## src/rtl/alu_seq_unit.sv

```systemverilog
// -----------------------------------------------------------------------------
// alu_seq_unit
//   Sequential ALU with a valid/ready handshake on both sides. An operation is
//   captured in IDLE, evaluated during one BUSY cycle, and the registered
//   result is presented in DONE until the consumer takes it.
//   Latency is 2 cycles from the accept edge to o_out_valid. One operation
//   completes at most every 3 cycles.
//
//   Optional feature macro: ALU_SEQ_FLAGS_EN
//     defined   : o_zero / o_carry / o_overflow are computed.
//     undefined : those three flags are tied to 0. o_err still works.
//
// Ports
//   clk, rst_n           clock, asynchronous active-low reset
//   i_in_valid           operation request (i_dato1, i_dato2, i_op_code)
//   o_in_ready           high only in IDLE
//   i_dato1, i_dato2     operand A, operand B (B is the shift amount)
//   i_op_code            ADD 100000, SUB 100010, AND 100100, OR 100101,
//                        XOR 100110, NOR 100111, SRL 000010, SRA 000011
//   o_out_valid          high only in DONE
//   i_out_ready          consumer takes the result
//   o_salida             registered result
//   o_zero, o_carry,
//   o_overflow, o_err    registered status flags
// -----------------------------------------------------------------------------
module alu_seq_unit #(
   parameter int NB_DATA = 8,
   parameter int NB_CODE = 6
) (
   input  logic               clk,
   input  logic               rst_n,
   input  logic               i_in_valid,
   output logic               o_in_ready,
   input  logic [NB_DATA-1:0] i_dato1,
   input  logic [NB_DATA-1:0] i_dato2,
   input  logic [NB_CODE-1:0] i_op_code,
   output logic               o_out_valid,
   input  logic               i_out_ready,
   output logic [NB_DATA-1:0] o_salida,
   output logic               o_zero,
   output logic               o_carry,
   output logic               o_overflow,
   output logic               o_err
);

   localparam logic [NB_CODE-1:0] OP_ADD = NB_CODE'(6'b100000);
   localparam logic [NB_CODE-1:0] OP_SUB = NB_CODE'(6'b100010);
   localparam logic [NB_CODE-1:0] OP_AND = NB_CODE'(6'b100100);
   localparam logic [NB_CODE-1:0] OP_OR  = NB_CODE'(6'b100101);
   localparam logic [NB_CODE-1:0] OP_XOR = NB_CODE'(6'b100110);
   localparam logic [NB_CODE-1:0] OP_NOR = NB_CODE'(6'b100111);
   localparam logic [NB_CODE-1:0] OP_SRL = NB_CODE'(6'b000010);
   localparam logic [NB_CODE-1:0] OP_SRA = NB_CODE'(6'b000011);

   // One bit wider than the operand so that a shift amount equal to NB_DATA
   // can be compared against it.
   localparam logic [NB_DATA:0] SH_LIM = (NB_DATA + 1)'(NB_DATA);

   typedef enum logic [1:0] {IDLE, BUSY, DONE} state_t;

   state_t               state_q, state_d;
   logic [NB_DATA-1:0]   a_q, b_q;
   logic [NB_CODE-1:0]   op_q;
   logic [NB_DATA-1:0]   res_q;
   logic                 zero_q, carry_q, ovf_q, err_q;

   logic                 accept;
   logic [NB_DATA-1:0]   res_c;
   logic                 err_c, zero_c, carry_c, ovf_c, sh_big;

   // ---------------- FSM ----------------
   always_ff @(posedge clk or negedge rst_n) begin
      if (!rst_n) state_q <= IDLE;
      else        state_q <= state_d;
   end

   always_comb begin
      state_d     = state_q;
      o_in_ready  = 1'b0;
      o_out_valid = 1'b0;
      accept      = 1'b0;
      case (state_q)
         IDLE: begin
            o_in_ready = 1'b1;
            if (i_in_valid) begin
               accept  = 1'b1;
               state_d = BUSY;
            end
         end
         BUSY: state_d = DONE;
         DONE: begin
            o_out_valid = 1'b1;
            if (i_out_ready) state_d = IDLE;
         end
         default: state_d = IDLE;
      endcase
   end

   // ---------------- datapath ----------------
   assign sh_big = ({1'b0, b_q} >= SH_LIM);

   always_comb begin
      res_c = '0;
      err_c = 1'b0;
      case (op_q)
         OP_ADD: res_c = a_q + b_q;
         OP_SUB: res_c = a_q - b_q;
         OP_AND: res_c = a_q & b_q;
         OP_OR:  res_c = a_q | b_q;
         OP_XOR: res_c = a_q ^ b_q;
         OP_NOR: res_c = ~(a_q | b_q);
         OP_SRL: res_c = sh_big ? '0 : (a_q >> b_q);
         // Oversized arithmetic shifts saturate to the replicated sign bit.
         OP_SRA: res_c = sh_big ? {NB_DATA{a_q[NB_DATA-1]}}
                                : NB_DATA'($signed(a_q) >>> b_q);
         default: err_c = 1'b1;
      endcase
   end

`ifdef ALU_SEQ_FLAGS_EN
   logic [NB_DATA:0] sum_w, dif_w;
   assign sum_w = {1'b0, a_q} + {1'b0, b_q};
   // The MSB of the widened difference is the unsigned borrow (a < b).
   assign dif_w = {1'b0, a_q} - {1'b0, b_q};

   always_comb begin
      carry_c = 1'b0;
      ovf_c   = 1'b0;
      if (op_q == OP_ADD) begin
         carry_c = sum_w[NB_DATA];
         ovf_c   = (a_q[NB_DATA-1] == b_q[NB_DATA-1]) &&
                   (sum_w[NB_DATA-1] != a_q[NB_DATA-1]);
      end else if (op_q == OP_SUB) begin
         carry_c = dif_w[NB_DATA];
         ovf_c   = (a_q[NB_DATA-1] != b_q[NB_DATA-1]) &&
                   (dif_w[NB_DATA-1] != a_q[NB_DATA-1]);
      end
   end
   assign zero_c = (res_c == '0);
`else
   assign zero_c  = 1'b0;
   assign carry_c = 1'b0;
   assign ovf_c   = 1'b0;
`endif

   always_ff @(posedge clk or negedge rst_n) begin
      if (!rst_n) begin
         a_q     <= '0;
         b_q     <= '0;
         op_q    <= '0;
         res_q   <= '0;
         zero_q  <= 1'b0;
         carry_q <= 1'b0;
         ovf_q   <= 1'b0;
         err_q   <= 1'b0;
      end else begin
         if (accept) begin
            a_q  <= i_dato1;
            b_q  <= i_dato2;
            op_q <= i_op_code;
         end
         if (state_q == BUSY) begin
            res_q   <= res_c;
            zero_q  <= zero_c;
            carry_q <= carry_c;
            ovf_q   <= ovf_c;
            err_q   <= err_c;
         end
      end
   end

   assign o_salida   = res_q;
   assign o_zero     = zero_q;
   assign o_carry    = carry_q;
   assign o_overflow = ovf_q;
   assign o_err      = err_q;

endmodule

```

## config.mk

```make
export PLATFORM = ihp-sg13g2
export DESIGN_NAME = alu_seq_unit
export DESIGN_NICKNAME = d
export VERILOG_FILES = /design/src/rtl/alu_seq_unit.sv
export SDC_FILE = /design/constraint.sdc
export NUM_CORES = 1
export LEC_CHECK = 0
export ABC_AREA = 1
export ABC_CLOCK_PERIOD_IN_PS = 2000
export BUFFER_PORTS_ARGS = -buffer_cell sg13g2_buf_2
export CORE_MARGIN = 20
export CORE_UTILIZATION = 35
export DETAILED_ROUTE_END_ITERATION = 8
export GPL_ROUTABILITY_DRIVEN = 0
export PLACE_DENSITY_LB_ADDON = 0.25
export REMOVE_ABC_BUFFERS = 1
export SYNTH_ARGS = -nofsm -noshare
export SYNTH_HDL_FRONTEND = slang
export SYNTH_SLANG_ARGS = --single-unit
```

## constraint.sdc

```tcl
create_clock -name clk -period 2 [get_ports clk]
set_input_delay 0.3 -clock clk [delete_from_list [all_inputs] [get_ports clk]]
set_output_delay 0.3 -clock clk [all_outputs]
set_load 0.01 [all_outputs]
```

## Yosys cells after proc, flatten, opt, wreduce, memory -nomap -nowiden

Cells that the tools add are included.

- Add/subtract/negate cells: 2
- Bitwise operators: 4
- Magnitude comparators: 1
- Reductions and logical operators: 3
- Equality and inequality tests: 12
- Shift operators: 2
- Multiplexer cells: 11

Operator list:

| operator | count |
|---|---|
| $pmux W8 S8 | 1 |
| $eq A6 B6 Y1 const B | 6 |
| $mux W8 | 2 |
| $eq A6 B2 Y1 const B | 2 |
| $add A8 B8 Y8 | 1 |
| $and A8 B8 Y8 | 1 |
| $ge A8 B4 Y1 const B | 1 |
| $not A8 Y8 | 1 |
| $or A8 B8 Y8 | 1 |
| $reduce_or A8 Y1 | 1 |
| $shr A8 B8 Y8 | 1 |
| $sshr A8 B8 Y8 | 1 |
| $sub A8 B8 Y8 | 1 |
| $xor A8 B8 Y8 | 1 |
| $pmux W2 S3 | 1 |
| $mux W1 | 5 |
| $mux W2 | 2 |
| $ne A2 B2 Y1 const B | 2 |
| $eq A2 B1 Y1 const B | 1 |
| $eq A2 B2 Y1 const B | 1 |
| $logic_not A2 Y1 | 1 |
| $reduce_and A2 Y1 | 1 |

- Register bits after elaboration: 33
- Input bits: 26
- Output and inout bits: 14

## Logic depth before layout (Yosys ltp)

Gate-level depths: netlist of run 1.

- Depth after elaboration: 3
- Mapped depth: 20
- Mapped depth without buffers: 19

## Least setup slack after synthesis of run 1

OpenSTA, ideal clock, no wires.

- Kind: reg-to-reg
- Start point: register op_q[1]
- End point: register res_q[7] (netlist: o_salida[7])
- Period minus slack after synthesis: 1.431 ns
- Data arrival time: 1.308 ns
- Stages on the path, launching flop included: 18
- Required time: 1.877 ns
- Setup slack: 0.569 ns
- Setup time: 0.123 ns
- Cell sequence: dfrbpq_1 -> inv_4 -> nor2_2 -> nand3_1 -> buf_4 -> o21ai_1 -> xnor2_1 -> xnor2_1 -> nand3_1 -> nand2_2 -> nand2_2 -> nand2_2 -> nand2_2 -> nand2_2 -> nand2_2 -> nand3_1 -> nand3_1 -> a21oi_1

- Longest elaborated chain between the ends: 2
- Elaborated cells on any way between the ends: 9
- Classes of those cells: eq/ne: 8; mux: 1

Ends and longest elaborated chain:

| what | RTL line | text |
|---|---|---|
| from (decl) | 63 | `logic [NB_CODE-1:0] op_q;` |
| from (signal assigned) | 160 | `op_q <= i_op_code;` |
| $eq A6 B2 Y1 or $eq A6 B6 Y1 (tied branches) | 105 | `case (op_q)` |
| $pmux W8 S8 (*) | 105 |  |
| to (signal assigned) | 163 | `res_q <= res_c;` |
| to (decl) | 64 | `logic [NB_DATA-1:0] res_q;` |

Every way passes the cells marked *; elsewhere a longest branch is shown, timed or not.
A chain may end at the register's enable or synchronous reset.

## Worst setup path in the final report of run 1

- Start point: register op_q[5]
- End point: register res_q[7] (netlist: o_salida[7])

Same word-level chain as after synthesis.

==> results of run 1 <==
[critical path, delay by kind of cell, from the launching register on]
kind            cells  cell delay, ps
buf+inv             2             150
flops               1             200
simple gates       15            1010
compound gates      2             180
[registers in the layout, summed over array words and instances (netlist names)]
register  flops
o_salida      8
state_q       2
a_q           8
o_err         1
op_q          6
b_q           8
[metal layers]
| layer | vias to the layer above | share of wire, % |
|---|---|---|
| Metal1 | 1326 | - |
| Metal2 | 1116 | 49 |
| Metal3 | 46 | 48 |
| Metal4 | 0 | 2.8 |
| Metal5 | - | 0 |
[path summary, 6_finish.rpt]
| path | endpoint | slack [ps] | depth (start not counted) |
|---|---|---|---|
| max in group asynchronous | o_salida[7] | 1230 | 3 |
| worst min register to register | o_salida[2] | 290 | 2 |
| worst min-delay path | state_q[1] | 230 | 2 |
| worst max register to register | o_salida[7] | 330 | 19 |
| min in group asynchronous | b_q[2] | 480 | 2 |
| worst max-delay path | o_salida[7] | 330 | 19 |
[stage by stage]
| step | setup WS, ps | cell area (sq um) |
|---|---|---|
| final | 326 | 5010 |
| after global routing | 96.5 | 5010 |
| after global placement | 288 | 4820 |
| after CTS | 213 | 4990 |
| after floorplan | 490 | 4310 |
| after detailed placement | 248 | 4820 |
[logic make-up (layout without fill, tap and decap cells)]
kind of cell / count (synthesis) / count (layout) / share of synthesized area (%)
mux: 4 / 4 / 1.64
buf+inv: 55 / 118 / 7.98
other cells: 1 / 3 / 0.164
compound gates: 85 / 85 / 18.4
flops: 33 / 33 / 36.6
xor+xnor: 12 / 12 / 3.95
simple gates: 165 / 165 / 31.2
[layout make-up]
cell class              count  area, sq um
repair buffers             61          532
inverters                  41          234
clock buffers               9          131
flip-flops and latches     33         1620
clock inverters             7         38.1
tie cells                   3         21.8
fillers                   772         6830
multi-input cells         266         2440
[placed cells by master (no fill, tap or decap), drive strengths merged]
cell and instances:
nor2 51, a22oi 9, nand3b 4, xor2 1
mux2 4, tielo 3, a21oi 37, a21o 4
nand2 57, nand2b 5, nand3 26, and2 1
nor4 5, or3 1, xnor2 11, nor3 10
dfrbpq 33, nand4 1, and3 1, nor2b 3
inv 48, buf 70, o21ai 34, a221oi 1
[power by group]
| part | switching [uW] | internal, uW | total, uW |
|---|---|---|---|
| Combinational | 935 | 577 | 1510 |
| Sequential | 204 | 1320 | 1520 |
| Clock | 169 | 175 | 345 |
[repair_timing]
item,CTS,global route
hold buffers,0,0
setup endpoints to repair,0,1
setup buffers,0,2
==> results.ini, run 1 <==
[outcome]
status = completed

[final_layout]
n_antenna_cell = 0
area_growth_pct = 13.5
postLayoutCoreUtil_pct = 42.3
drive_gt1_share_pct = 14.5
final-instance-count-excl-fill = 420
fin_nets = 441

[timing]
setup_viol = 0
worst_pin_slew_ps = 366
slew_violations = 0
whs_ps = 228
rsz0062_at_grt = no
post-route-min-period_ps = 1670
slew_headroom_pct = 85.4
drv_fanout = 0
hold_viol = 0
max_freq_ghz = 0.597
setup_tns_ps = 0
period_share_pct = 83.7
fin_skew_ps = 5.28

[routing]
drt_wl_total_microns = 9850
wl_metal4_microns = 274
routedWlPerCell_microns = 23.5
drc = 0
wl_metal2_microns = 4840
wl_metal3_microns = 4730
vias = 2488
postRouteAntennaNets = 0
drtIter0Drc = 122
drt-vias-per-instance = 5.92
dr.pass1.iters = 4

[setup_path]
cpMaxStageDelayCell = dfrbpq_1
cpMostUsedCell = nand2_2
max_stage_delay_ps = 200
path_class = flip-flop to flip-flop
worstReg2RegStart = op_q[5]
arrival_ps = 1770
cp-startpoint = op_q[5]
path_cells = inv_4 > nor2_2 > nand3_1 > buf_4 > nand3_1 > nand3_1 > a21oi_2 > nand2_1 > nand3_1 > nand2_2 > nand2_2 > nand2_2 > nand2_2 > nand2_2 > nand2_2 > nand2_1 > nand2_1 > nand3_1 > a21oi_1
cp-end-kind = flip-flop
start_kind = flip-flop
cp_max_fo = 5
worstPathRequired_ps = 2100

[global_route]
grt_first_pass_wirelength_microns = 15200
metal3_usage_pct = 10.2
top_usage_layer = Metal2
grt_pass1_vias = 2443
grt_overflow = 0
antenna_found_initial = 0
grt_usage_pct = 5.81
grt_use_metal4_pct = 0
use_metal2_pct = 13.3
grt_max_degree = 9

[pwr]
p_per_area_nw_per_um2 = 674
power.leakage_uw = 0.443
peakVddDrop_v = 0.00830
power_uw = 3380

[synth]
synth_flop_cell = dfrbpq_1
synth_common_cells = nand2_1 (51), nor2_1 (47), inv_1 (39)
yosysSeqAreaShare_pct = 36.6
synth.area.top_cells = dfrbpq_1 (37%), nand2_1 (8.4%), nor2_1 (7.7%)
synth_most_common_cell = nand2_1
yosys.area.top_type = dfrbpq_1
syn_avg_cell_area_sq_um = 12.4
ys_types = 31
synth_area_sq_um = 4410
synth_seq_cells = 33
synthesis.instances = 355
synth_top_area_share_pct = 36.6
yosys_warnings = 1

[cts]
cts-root-buf = buf_4
insertion_delay_ps = 230
cts_made_buffers = 9
cts_tree = built
cts_sinks = 33
clk_path_buf_depth = 2
h-tree-depth = 3
cts_resized = 0
clk_pin_slew_ps = 40

[flow_run]
cap_viol_max_count = 0

[die]
die-width_microns = 152
io_pins = 40
num_rows = 28
core-area_sq_um = 11800
initial_core_util_pct = 37.3
tapCellCount = 0
die_y_microns = 152
die_area_sq_um = 23200

[placement]
port_buffers = 36
place_inst = 402
dp_hpwl_microns = 8030

[hold_path]
hold_class = input pin to flip-flop
worstHoldStart = i_out_ready

Note: power is estimated with default switching activity, not from simulation.
==> run 2: changes to the inputs <==
--- a/config.mk
+++ b/config.mk
@@ -6,7 +6,7 @@
 export NUM_CORES = 1
 export LEC_CHECK = 0
 export ABC_AREA = 1
-export ABC_CLOCK_PERIOD_IN_PS = 2000
+export ABC_CLOCK_PERIOD_IN_PS = 1650
 export BUFFER_PORTS_ARGS = -buffer_cell sg13g2_buf_2
 export CORE_MARGIN = 20
 export CORE_UTILIZATION = 35
==> constraint.sdc (replaced) <==
create_clock -name clk -period 1.65 [get_ports clk]
set_input_delay 0.2475 -clock clk [delete_from_list [all_inputs] [get_ports clk]]
set_output_delay 0.2475 -clock clk [all_outputs]
set_load 0.01 [all_outputs]
==> run 2 against run 1 <==
Net effect: via count is 4.0% higher; routed wire length grew 5.7%; global-route usage is 0.48 points higher.
==> results.ini, run 2 (synthesis gave the netlist of run 1 again) <==
[outcome]
status = completed

[routing]
dr.pass1.iters = 4  ; unchanged
wl_metal3_microns = 4990  ; +5.4%
postRouteAntennaNets = 0  ; unchanged
wl_metal2_microns = 4950  ; +2.3%
routedWlPerCell_microns = 23.7  ; +1.2%
drt-vias-per-instance = 5.90  ; -0.48%
drt_wl_total_microns = 10400  ; +5.7%
wl_metal4_microns = 441  ; +61%
drtIter0Drc = 162  ; +33%
vias = 2588  ; +4.0%
highest_layer = Metal5
drc = 0  ; unchanged

[global_route]
antenna_found_initial = 0  ; unchanged
grt_max_degree = 9  ; unchanged
grt_pass1_vias = 2683  ; +9.8%
grt_usage_pct = 6.29  ; +0.48 points
grt_overflow = 0  ; unchanged
grt_first_pass_wirelength_microns = 16400  ; +8.2%

[setup_path]
cpMaxStageDelayCell = dfrbpq_2
start_kind = flip-flop
cp_max_fo = 5  ; unchanged
arrival_ps = 1730  ; -40 ps
cpMostUsedCell = nand2_2
cp-end-kind = flip-flop
path_cells = inv_4 > nor2_2 > nand3_1 > buf_4 > nand2_1 > nand2_1 > a21oi_1 > a21oi_2 > nand2_2 > nand3_1 > nand2_2 > nand2_2 > nand2_2 > nand2_2 > nand2_2 > nand2_2 > nand3_1 > nand3_1 > a21oi_1
worstPathRequired_ps = 1750  ; -350 ps
cpLargestDelayFamily = simple AND/OR/NAND/NOR gates
path_class = flip-flop to flip-flop
crit_buf_inv = 2  ; unchanged
max_stage_delay_ps = 200  ; about the same

[placement]
port_buffers = 36  ; unchanged
pre_cts_ws_ps = -15.2  ; -263 ps
dp_hpwl_microns = 8310  ; +3.5%

[die]
initial_core_util_pct = 37.3  ; unchanged
core-area_sq_um = 11800  ; unchanged
die_y_microns = 152  ; unchanged
io_pins = 40  ; unchanged
die_area_sq_um = 23200  ; unchanged
tapCellCount = 0  ; unchanged
num_rows = 28  ; unchanged
die-width_microns = 152  ; unchanged

[timing]
whs_ps = 166  ; -61.7 ps
slew_violations = 0  ; unchanged
slew_headroom_pct = 88.0  ; +2.6 points
layout_setup_ws_ps = 25.9  ; -300 ps
hold_viol = 0  ; unchanged
drv_fanout = 0  ; unchanged
setup_viol = 0  ; unchanged
max_freq_ghz = 0.616  ; +3.1%
rsz0062_at_grt = yes
worst_pin_slew_ps = 300  ; -65.7 ps
post-route-min-period_ps = 1620  ; -49.7 ps
fin_skew_ps = 10.7  ; +5.42 ps
period_share_pct = 98.4  ; +15 points

[cts]
h-tree-depth = 3  ; unchanged
clk_pin_slew_ps = 40  ; about the same
cts_sinks = 33  ; unchanged
cts-root-buf = buf_4
cts_tree = built
cts_made_buffers = 9  ; unchanged
cts_hold_buffers = 0  ; unchanged
clk_path_buf_depth = 2  ; unchanged
insertion_delay_ps = 230  ; about the same

[pwr]
p_per_area_nw_per_um2 = 824  ; +22%
power_uw = 4280  ; +27%
power.leakage_uw = 0.432  ; -2.6%
peakVddDrop_v = 0.00874  ; +5.4%

[final_layout]
n_antenna_cell = 0  ; unchanged
fin_nets = 460  ; +4.3%
area_growth_pct = 17.6
drive_gt1_share_pct = 17.8  ; +3.2 points
final_common_cell = nand2_1
final_cell_mix = nand2_1 (48), nor2_1 (46), inv_1 (45)
fillers = 780  ; +1.0%

[hold_path]
hold_class = input pin to flip-flop

[flow_run]
cap_viol_max_count = 0  ; unchanged

run 2: cell types whose count changed in the layout (fill, tap and decap cells not counted), sizes merged:
cell,previous run,this run
buf,70,89
run 2: path summary, 6_finish.rpt:
| path | startpoint | slack (ps) | cells after the start | end |
|---|---|---|---|---|
| worst min register to register | o_salida[2] | 300 | 2 | o_salida[2] |
| worst max-delay path | op_q[5] | 30 | 19 | o_salida[7] |
| worst min-delay path | i_out_ready | 170 | 2 | state_q[1] |
| worst max register to register | op_q[5] | 30 | 19 | o_salida[7] |
| min in group asynchronous | rst_n | 240 | 1 | a_q[0] |
| max in group asynchronous | rst_n | 960 | 3 | o_salida[6] |
run 2: final cells by class:
cell class                 count  area, sq um  share of cell area (%)
clock buffer                   9          131                    2.52
clock inverter                 7         38.1                   0.734
inverter                      41          236                    4.55
multi-input combinational    266         2470                    47.6
sequential                    33         1620                    31.3
tie                            3         21.8                   0.420
timing repair buffer          80          671                    12.9
run 2: power by group:
part | switching, uW | internal (uW) | total [uW]
combinational | 1210 | 792 | 2000
sequential | 239 | 1600 | 1840
clock | 223 | 213 | 436
run 2: layer usage:
metal   track usage (%)  vias to the layer above
Metal1                -                     1366
Metal5                0                        -
Metal2             14.7                     1152
Metal3             10.9                       68
Metal4                0                        2
run 2: stage by stage:
stage               utilization (%)  instance area [sq um]  instances  TNS (ps)
finish                         43.8                   5190        439         0
floorplan                         -                   4310        343         0
global placement               41.4                   4900        413         0
CTS                            42.9                   5080        430         0
global route                   43.8                   5190        439      -226
detailed placement             41.4                   4900        413     -15.2
run 2: what timing repair did:
item	4_1_cts	5_1_grt
resized for setup	0	13
setup buffers	1	9
endpoints found under the setup margin	1	6
pin swaps	1	8
